==> src/rtl/sync_fifo_lvl.sv <==
//==============================================================================
// Module   : sync_fifo_lvl
// Brief    : Single-clock FIFO with occupancy count, almost-full/empty levels
//            and sticky overflow/underflow flags. Define SYNC_FIFO_FWFT_EN for
//            first-word-fall-through output; otherwise dout is registered.
// Revision : 1.0 - initial release
//==============================================================================
`default_nettype none

module sync_fifo_lvl #(
  parameter int WIDTH     = 8,
  parameter int LOGSIZE   = 4,
  parameter int AF_THRESH = (1 << LOGSIZE) - 2,
  parameter int AE_THRESH = 2
) (
  input  logic               clk,
  input  logic               reset,
  input  logic [WIDTH-1:0]   din,
  input  logic               wr,
  input  logic               rd,
  output logic [WIDTH-1:0]   dout,
  output logic               full,
  output logic               empty,
  output logic               almost_full,
  output logic               almost_empty,
  output logic [LOGSIZE:0]   count,
  output logic               overflow,
  output logic               underflow
);

  localparam int               c_size     = 1 << LOGSIZE;
  localparam logic [LOGSIZE:0] c_full_cnt = (LOGSIZE+1)'(c_size);
  localparam logic [LOGSIZE:0] c_af       = (LOGSIZE+1)'(AF_THRESH);
  localparam logic [LOGSIZE:0] c_ae       = (LOGSIZE+1)'(AE_THRESH);
  localparam logic [LOGSIZE:0] c_cnt_one  = (LOGSIZE+1)'(1);
  localparam logic [LOGSIZE-1:0] c_ptr_one = LOGSIZE'(1);

  logic [WIDTH-1:0]   r_mem [c_size];
  logic [LOGSIZE-1:0] r_wptr;
  logic [LOGSIZE-1:0] r_rptr;
  logic [LOGSIZE:0]   r_count;
  logic               r_overflow;
  logic               r_underflow;

  logic w_full;
  logic w_empty;
  logic w_rd_ok;
  logic w_wr_ok;

  assign w_full  = (r_count == c_full_cnt);
  assign w_empty = (r_count == '0);
  assign w_rd_ok = rd && !w_empty;
  // A full FIFO still takes a write when the same cycle frees a slot.
  assign w_wr_ok = wr && (!w_full || w_rd_ok);

  always_ff @(posedge clk) begin
    if (!reset && w_wr_ok) begin
      r_mem[r_wptr] <= din;
    end
  end

  always_ff @(posedge clk) begin
    if (reset) begin
      r_wptr      <= '0;
      r_rptr      <= '0;
      r_count     <= '0;
      r_overflow  <= 1'b0;
      r_underflow <= 1'b0;
    end else begin
      if (w_wr_ok) r_wptr <= r_wptr + c_ptr_one;
      if (w_rd_ok) r_rptr <= r_rptr + c_ptr_one;
      case ({w_wr_ok, w_rd_ok})
        2'b10:   r_count <= r_count + c_cnt_one;
        2'b01:   r_count <= r_count - c_cnt_one;
        default: r_count <= r_count;
      endcase
      if (wr && !w_wr_ok) r_overflow  <= 1'b1;
      if (rd && w_empty)  r_underflow <= 1'b1;
    end
  end

`ifdef SYNC_FIFO_FWFT_EN
  assign dout = w_empty ? '0 : r_mem[r_rptr];
`else
  logic [WIDTH-1:0] r_dout;

  always_ff @(posedge clk) begin
    if (reset) begin
      r_dout <= '0;
    end else if (w_rd_ok) begin
      r_dout <= r_mem[r_rptr];
    end
  end

  assign dout = r_dout;
`endif

  assign full         = w_full;
  assign empty        = w_empty;
  assign almost_full  = (r_count >= c_af);
  assign almost_empty = (r_count <= c_ae);
  assign count        = r_count;
  assign overflow     = r_overflow;
  assign underflow    = r_underflow;

endmodule

`default_nettype wire

==> config.mk <==
export PLATFORM = ihp-sg13g2
export DESIGN_NAME = sync_fifo_lvl
export DESIGN_NICKNAME = d
export VERILOG_FILES = /design/src/rtl/sync_fifo_lvl.sv
export SDC_FILE = /design/constraint.sdc
export NUM_CORES = 1
export LEC_CHECK = 0
export BUFFER_PORTS_ARGS = -buffer_cell sg13g2_buf_2
export CAP_MARGIN = 20
export CORE_UTILIZATION = 45
export DETAILED_ROUTE_END_ITERATION = 8
export PLACE_DENSITY = 0.72
export SYNTH_ARGS = -nofsm -noshare
export SYNTH_HDL_FRONTEND = slang
export SYNTH_SLANG_ARGS = --single-unit
==> constraint.sdc <==
create_clock -name clk -period 1.22 [get_ports clk]
set_input_delay 0.183 -clock clk [delete_from_list [all_inputs] [get_ports clk]]
set_output_delay 0.183 -clock clk [all_outputs]
set_load 0.1 [all_outputs]
==> impl_metrics.toml, run 1 <==
[setup_path]
crit_path_top_delay_cell = "or4_1"
rr_endpoint = "r_wptr[2]"
crit_path_end_kind = "output port"
r2r-start = "count[3]"
cp_data_required_time_ns = 1.04
reg2reg_slack_ns = -0.08
rr_worst_depth = 8
crit_chain = "or4_1 > buf_8 > nor2_2 > buf_8"
crit_path_frequent_cell = "buf_8"
cp_max_fo = 3
cpPeakStageDelay_ns = 0.26
startpoint_type = "register"
worstSetupPathType = "register to output port"
cp.arrival_ns = 1.12

[flow_run]
drv_cap = 0

[grt]
antenna_found_initial = 0
grt_max_degree = 17
track_usage_pct = 7.58
grt-ovfl-total = 0
grt_pass1_wl_mm = 36.2
grt_pass1_vias = 4968

[sta]
period_minus_slack_ns = 1.30
fin_ws_ns = -0.0831
slew_headroom_pct = 89.9
fmax_mhz = 767
hold_viol = 0
fin_worst_skew_ns = 0.00670
worst_pin_slew_ns = 0.253
finalSetupViolCount = 8
rsz0062_at_grt = "yes"
slew_violations = 0
fin_crit_sh_pct = 107
drv_fanout = 1

[route]
drc_errors = 0
wl_metal2_mm = 13.1
dr.first_iter.drc_count = 253
wl_metal4_um = 544
vias = 4645
drt-total-wl_mm = 23.9
viasPerCell = 5.85
route.metal3.wl_mm = 10.3
ant_nets = 0
wire_per_inst_um = 30.1
dr.pass1.iters = 4

[yosys]
synthCells = 532
netlist_area_um2 = 13200
yosys-top-cells-count = "151 x dfrbpq_1, 132 x mux2_1, 32 x buf_1, 32 x mux4_1, 19 x a21oi_1"
synth-seq-cells = 151
synthTopCellsByArea = "dfrbpq_1 56%, mux2_1 18%, mux4_1 9.2%"
synth_top_area_share_pct = 56.0
yosysUniqueCellTypes = 35
synth_flop_cell = "dfrbpq_1"
ys_seq_area_share_pct = 56.0
syn_area_per_cell_um2 = 24.9
yosysMostFrequentCell = "dfrbpq_1"
ys_warn_count = 1
yosysTopAreaCell = "dfrbpq_1"

[finish]
syn_to_final_growth_pct = 27.4
diodes = 0
drive_gt1_share_pct = 20.8
fin_nets = 799
seqCellArea_um2 = 7410
nFillCells = 1355
fin_util_pct = 59.3
fin_cells = 794
multiInputGateArea_um2 = 5160

[hold_path]
hp-start = "din[1]"
hold_path_depth = 2
hp-class = "input pin to register"
hold_end = "r_mem[9][1]"

[place]
gp_congestion = 0.462
pre_cts_slack_ns = 0.0132
dp_hpwl_mm = 16.9
port_buffers = 30
dpl.cell_count = 726

[die]
die_h_um = 206
well_tap_count = 0
start_util_pct = 46.5
die_area_um2 = 42600
die_x_um = 206
ios = 31
coreArea_um2 = 28400
std_cell_rows = 44

[clocking]
hold_buffers = 0
cts_tree = "built"
clk_pin_slew_ns = 0.03
clock-sinks = 151
clockBufferDepth = 3
cts.htree.levels = 5
insertion_delay_ns = 0.37
root_buffer = "buf_8"
cts_buffers = 49

[power]
power_density_nw_per_um2 = 909
totalPowerFinal_mw = 15.3
p_leak_nw = 863
ir_drop_v = 0.00884

[status]
violations = "max-fanout violations, negative setup slack"
run_status = "finished with violations"
[placed cells by master, fill, tap and decap left out, types with 4 or more instances in the layout]
master | Yosys | routed
tiehi | 1 | 151
dfrbpq_1 | 151 | 144
mux2_1 | 132 | 132
buf_8 | 11 | 68
buf_2 | 11 | 40
buf_1 | 32 | 40
mux4_1 | 32 | 32
buf_16 | 0 | 18
nor2_1 | 18 | 16
a22oi_1 | 16 | 16
inv_1 | 8 | 15
nand2_2 | 1 | 12
o21ai_1 | 12 | 12
a21oi_1 | 19 | 11
nor2b_1 | 10 | 9
a21o_1 | 9 | 9
a21oi_2 | 1 | 9
dfrbpq_2 | 0 | 7
nand3_1 | 5 | 5
nand4_1 | 5 | 5
nor3_1 | 5 | 4
nand2_1 | 15 | 4
nand2b_1 | 4 | 4
or3_1 | 4 | 4
[worst max path at each step]
stage               startpoint           to  slack [ns]  depth (start not counted)
floorplan             count[3]  almost_full       -0.24                          3
global placement         reset  r_mem[0][7]        0.02                          5
detailed placement       reset  r_mem[0][2]        0.01                          5
CTS                   count[3]        empty       -0.09                          4
global route          count[2]    r_wptr[2]       -0.16                          8
finish                count[3]        empty       -0.08                          4
[layer usage]
layer / track usage, % / share of wire (%)
Metal3: 12.0 / 43
Metal2: 19.0 / 55
Metal4: 0.0313 / 2.3
Metal5: 0 / 0
[layout make-up]
| cell class | instances | share of cell area (%) |
|---|---|---|
| flip-flops and latches | 151 | 44.0 |
| inverters | 8 | 0.280 |
| clock buffers | 49 | 8.93 |
| clock inverters | 9 | 0.291 |
| repair buffers | 117 | 9.32 |
| multi-input cells | 309 | 30.7 |
| tie cells | 151 | 6.51 |
[power by group]
part,switching (mW),internal [mW],total (mW)
logic,1.11,1.04,2.15
registers,0.178,7.33,7.51
clock network,1.74,3.91,5.64
total,3.03,12.3,15.3
[per-stage QoR]
stage / hold slack, ns / setup TNS [ns] / instance area, µm²
4_1_cts: 0.0184 / -0.268 / 16400
5_1_grt: 0.0139 / -1.79 / 16800
3_3_place_gp: 0.282 / 0 / 14800
6_report: 0.0396 / -0.471 / 16800
3_5_place_dp: 0.286 / 0 / 14800
2_1_floorplan: 0.299 / -14.72 / 14500
[repair_timing]
item	in CTS	in global routing
setup buffers	4	7
endpoints found under the setup margin	5	138
resized for setup	18	45
pin swaps	6	20
[sequential cells by signal, summed over array words and instances (netlist names)]
name and count:
r_wptr 4, dout 8, underflow 1, r_mem 128, r_rptr 4, overflow 1, count 5
[kinds of logic (layout without fill, tap and decap cells)]
kind of cell | Yosys count | count (layout) | share of synthesized area, %
mux | 164 | 164 | 27.3
flops | 151 | 151 | 56.0
simple gates | 85 | 85 | 6.12
xor+xnor | 3 | 3 | 0.329
buf+inv | 71 | 183 | 5.79
other cells | 1 | 151 | 0.0549
compound gates | 57 | 57 | 4.41
[worst max-delay path: cells and delay by family, from the launching register on]
| family | cells | cell delay, ns |
|---|---|---|
| buffers and inverters | 2 | 0.23 |
| AND/OR/NAND/NOR | 2 | 0.33 |
| flip-flops | 1 | 0.19 |
Power figures use the tool's default switching activity.
==> inputs of run 2 (changes only) <==
Settings changed: BUFFER_PORTS_ARGS -buffer_cell sg13g2_buf_2 to default, DONT_BUFFER_PORTS from default to 1, PLACE_DENSITY 0.72 to 0.71.
==> run 2 against run 1 <==
The flow still finishes with violations (max-fanout violations, negative setup slack); combinational power decreased by 3%; cell area increased by 0.58%; hold slack about the same; count of clock-buffer cells in the layout increased by 1; largest power group unchanged; highest routed layer unchanged.
==> impl_metrics.toml, run 2 (synthesized netlist as in run 1, its figures left out) <==
[sta]
fin_tns_setup_ns = -0.300
finalSetupViolCount = 8
hold_viol = 0
fin_ws_ns = -0.118
holdWs_ns = 0.0392
fin_worst_skew_ns = 0.00778
rsz0062_at_grt = "yes"
slew_violations = 0
worst_pin_slew_ns = 0.415
drv_fanout = 1
fin_crit_sh_pct = 110
slew_headroom_pct = 83.4
period_minus_slack_ns = 1.34
fmax_mhz = 748

[clocking]
clockBufferDepth = 3
clock-sinks = 151
root_buffer = "buf_8"
cts.htree.levels = 5
insertion_delay_ns = 0.37
cts_tree = "built"
clk_pin_slew_ns = 0.03
cts_buffers = 49

[place]
pre_cts_slack_ns = -0.00831
dpl.cell_count = 682
gp_congestion = 0.463
place_area_um2 = 14500
port_buffers = 0
dp_hpwl_mm = 16.0

[die]
well_tap_count = 0
coreArea_um2 = 28400
ios = 31
start_util_pct = 46.5
die_h_um = 206
die_area_um2 = 42600
die_x_um = 206
std_cell_rows = 44

[finish]
fin_area_um2 = 16900
fin_util_pct = 59.6
largest_reg_flops = 128
final_common_cell = "tiehi"
drive_gt1_share_pct = 17.9
fin_nets = 813
fin_cells = 809
regMostFlops = "r_mem"
mostFrequentLayoutCells = "151 x tiehi, 145 x dfrbpq_1, 132 x mux2_1"
diodes = 0
nFillCells = 1380
syn_to_final_growth_pct = 28.1

[power]
totalPowerFinal_mw = 15.3
p_leak_nw = 851
ir_drop_v = 0.0113
power_density_nw_per_um2 = 901

[setup_path]
startpoint = "count[0]"
worstSetupEndpoint = "empty"
cp_max_fo = 5
crit_path_top_delay_cell = "or4_1"
cpPeakStageDelay_ns = 0.24
startpoint_type = "register"
crit_path_end_kind = "output port"
crit_path_frequent_cell = "buf_8"
rr_worst_depth = 11
rr_endpoint = "underflow"
reg2reg_slack_ns = -0.05
worstSetupPathType = "register to output port"
cp.arrival_ns = 1.15
crit_chain = "or4_1 > buf_8 > nor2_2 > buf_8 > buf_16"
r2r-start = "count[0]"
cp_data_required_time_ns = 1.04

[status]
violations = "max-fanout violations, negative setup slack"
run_status = "finished with violations"

[route]
wire_per_inst_um = 30.6
vias = 4772
drc_errors = 0
viasPerCell = 5.90
dr.first_iter.drc_count = 164
dr.pass1.iters = 4
ant_nets = 0
drt-total-wl_mm = 24.7

[grt]
grt_pass1_vias = 4961
track_usage_pct = 7.51
antenna_found_initial = 0
grt-ovfl-total = 0
grt_max_degree = 26
grt_pass1_wl_mm = 36.0

[flow_run]
drv_cap = 0

[hold_path]
hp-class = "input pin to register"
==> run 2: final cells by class <==
class / instances / area [µm²] / area share [%]
tie cells: 151 / 1100 / 6.47
inverters: 8 / 47.2 / 0.279
clock buffers: 50 / 1510 / 8.92
multi-input cells: 309 / 5130 / 30.3
flip-flops and latches: 151 / 7410 / 43.7
clock inverters: 9 / 49.0 / 0.289
repair buffers: 131 / 1700 / 10.0
==> run 2: worst min-delay path by stage <==
stage,startpoint,to,slack (ns),cells past startpoint
floorplan,r_mem[2][0],r_mem[2][0],0.30,1
global placement,reset,count[4],0.25,1
detailed placement,reset,count[0],0.26,1
CTS,reset,count[3],0.03,2
global route,reset,count[3],0.03,2
finish,reset,count[3],0.04,2
==> run 2: where the power goes <==
group	total [mW]	internal, mW	switching [mW]
registers	7.51	7.33	0.182
logic	2.09	1.01	1.08
clock network	5.66	3.92	1.74
==> run 2: repair_timing <==
item	CTS	global route
hold buffers	11	0
endpoints found under the setup margin	10	119
setup buffers	14	24
pin swaps	6	12
resized for setup	14	33
cloned	0	0
endpoints found under the hold margin	150	0
==> run 2: worst max-delay path: cells and delay by family (launching register included) <==
kind	cells	cell delay (ns)
buffers and inverters	3	0.27
DFF	1	0.20
and+or+nand+nor	2	0.31
==> run 2: metal layers <==
metal   up-vias  wire length [µm]  GRT usage, %  share of wire, %
Metal2     2212             13300          18.7                54
Metal5        -                 0             0                 0
Metal3       82             10800          12.0                44
Metal1     2478                 -             -                 -
Metal4        0               621             0               2.5
==> inputs of run 3 (changes only) <==
Settings changed: SETUP_SLACK_MARGIN from default to 0.3.
==> run 3 against run 2 <==
The flow still finishes with violations (max-fanout violations, negative setup slack); sequential power about the same; worst setup slack got worse by 0.027 ns; count of clock-buffer cells in the layout shrank 1; first-iteration DRC count up 7.9%; critical path depth grew 8; clock skew shrank 0.00083 ns; critical endpoint is now underflow; largest cell class unchanged.
==> impl_metrics.toml, run 3 (synthesized netlist as in run 1, its figures left out) <==
[finish]
fin_cells = 812
fin_nets = 817
syn_to_final_growth_pct = 33.2
drive_gt1_share_pct = 23.0
nFillCells = 1272
final_common_cell = "tiehi"
mostFrequentLayoutCells = "151 x tiehi, 135 x dfrbpq_1, 132 x mux2_1"
fin_area_um2 = 17600
largest_reg_flops = 128
diodes = 0
regMostFlops = "r_mem"

[grt]
grt_max_degree = 26
track_usage_pct = 7.59
grt_pass1_vias = 5012
grt-ovfl-total = 0
antenna_found_initial = 0
grt_pass1_wl_mm = 36.1

[setup_path]
startpoint_type = "register"
crit_path_end_kind = "register"
reg2reg_slack_ns = -0.14
r2r-start = "count[3]"
cp_data_required_time_ns = 1.47
rr_worst_depth = 13
startpoint = "count[3]"
cp_max_fo = 3
worstSetupPathType = "register to register"
cp.arrival_ns = 1.61

[power]
power_switching_mw = 3.03
combPwrFrac_pct = 15.8
ir_drop_v = 0.0262
p_int_mw = 12.6
p_leak_nw = 842
switching_share_pct = 19.4
seqPwrFrac_pct = 48.3
pwr-share-clk_pct = 35.9
power_density_nw_per_um2 = 886

[sta]
fin_ws_ns = -0.145
drv_fanout = 1
period_minus_slack_ns = 1.36
fin_crit_sh_pct = 112
worst_pin_slew_ns = 0.240
rsz0062_at_grt = "yes"
finalSetupViolCount = 101
slew_violations = 0
hold_viol = 0
fmax_mhz = 733
fin_worst_skew_ns = 0.00695
holdWs_ns = 0.0516
slew_headroom_pct = 90.4

[clocking]
cts_tree = "built"
clk_pin_slew_ns = 0.03
clock-sinks = 151
cts_buffers = 49
insertion_delay_ns = 0.37
root_buffer = "buf_8"
clockBufferDepth = 3
cts.htree.levels = 5

[hold_path]
hold_path_depth = 2
hp-class = "input pin to register"
hp-start = "reset"

[route]
ant_nets = 0
viasPerCell = 5.94
route.metal3.wl_mm = 10.1
wire_per_inst_um = 29.7
drc_errors = 0
wl_metal4_um = 624
drt-total-wl_mm = 24.1
dr.pass1.iters = 4
wl_metal2_mm = 13.4
dr.first_iter.drc_count = 177
vias = 4823
routed.top_layer = "Metal4"

[status]
violations = "max-fanout violations, negative setup slack"
run_status = "finished with violations"

[die]
coreArea_um2 = 28400
std_cell_rows = 44
die_h_um = 206
die_area_um2 = 42600
ios = 31
well_tap_count = 0
start_util_pct = 46.5
die_x_um = 206

[place]
dpl.cell_count = 685
port_buffers = 0
dp_hpwl_mm = 15.6
place_area_um2 = 14500
gp_congestion = 0.462

[flow_run]
drv_cap = 0
==> run 3: changes by cell type in the layout (fill, tap and decap cells not counted), sizes merged <==
cell  before  now
buf      170  173
==> run 3: stage by stage <==
step                TNS (ns)  utilization, %  total power, mW  worst slack, ns
finish                 -3.98            62.0             15.6           -0.145
global route          -10.72            62.0             16.0           -0.213
CTS                   -0.639            60.2             15.4           -0.118
detailed placement    -0.130            51.1             9.24          -0.0247
global placement           0            51.1             9.19           0.0407
floorplan             -14.58               -             8.94           -0.240
==> run 3: power groups by stage <==
stage          combinational, mW  sequential, mW  clock, mW
6_report                    2.46            7.54       5.60
2_1_floorplan               1.19            7.75          0
5_1_grt                     2.59            7.58       5.87
3_5_place_dp                1.67            7.57          0
3_3_place_gp                1.64            7.55          0
4_1_cts                     2.21            7.54       5.64
==> run 3: worst paths after layout <==
check / endpoint
max reg2reg: underflow
max: underflow
min reg2reg: underflow
min: count[3]
==> run 3: metal layers <==
| layer | up-vias | track usage, % |
|---|---|---|
| Metal1 | 2484 | - |
| Metal2 | 2245 | 19.4 |
| Metal3 | 94 | 11.7 |
| Metal4 | 0 | 0 |
| Metal5 | - | 0 |
==> run 3: worst max-delay path: stages (launching register included) <==
cell,delay (ns)
dfrbpq_2,0.19
buf_8,0.07
or4_1,0.23
buf_8,0.10
nor2_2,0.08
buf_1,0.08
buf_1,0.07
buf_2,0.08
buf_1,0.06
buf_1,0.06
buf_1,0.06
buf_2,0.07
a21oi_2,0.04
nor2_1,0.06
==> run 3: what timing repair did <==
item                                   4_1_cts  5_1_grt
hold buffers                                11        0
setup endpoints to repair                  170      167
gates resized for setup                     96       34
pin swaps                                   23       12
endpoints found under the hold margin      150        0
setup buffers                               31        7
==> run 3: area by class of cell <==
type	count	area, µm²	area share [%]
multi-input combinational	309	5220	29.6
timing repair buffer	135	2270	12.9
sequential	151	7430	42.2
tie	151	1100	6.22
clock buffer	49	1500	8.54
clock inverter	9	49.0	0.278
inverter	8	47.2	0.268
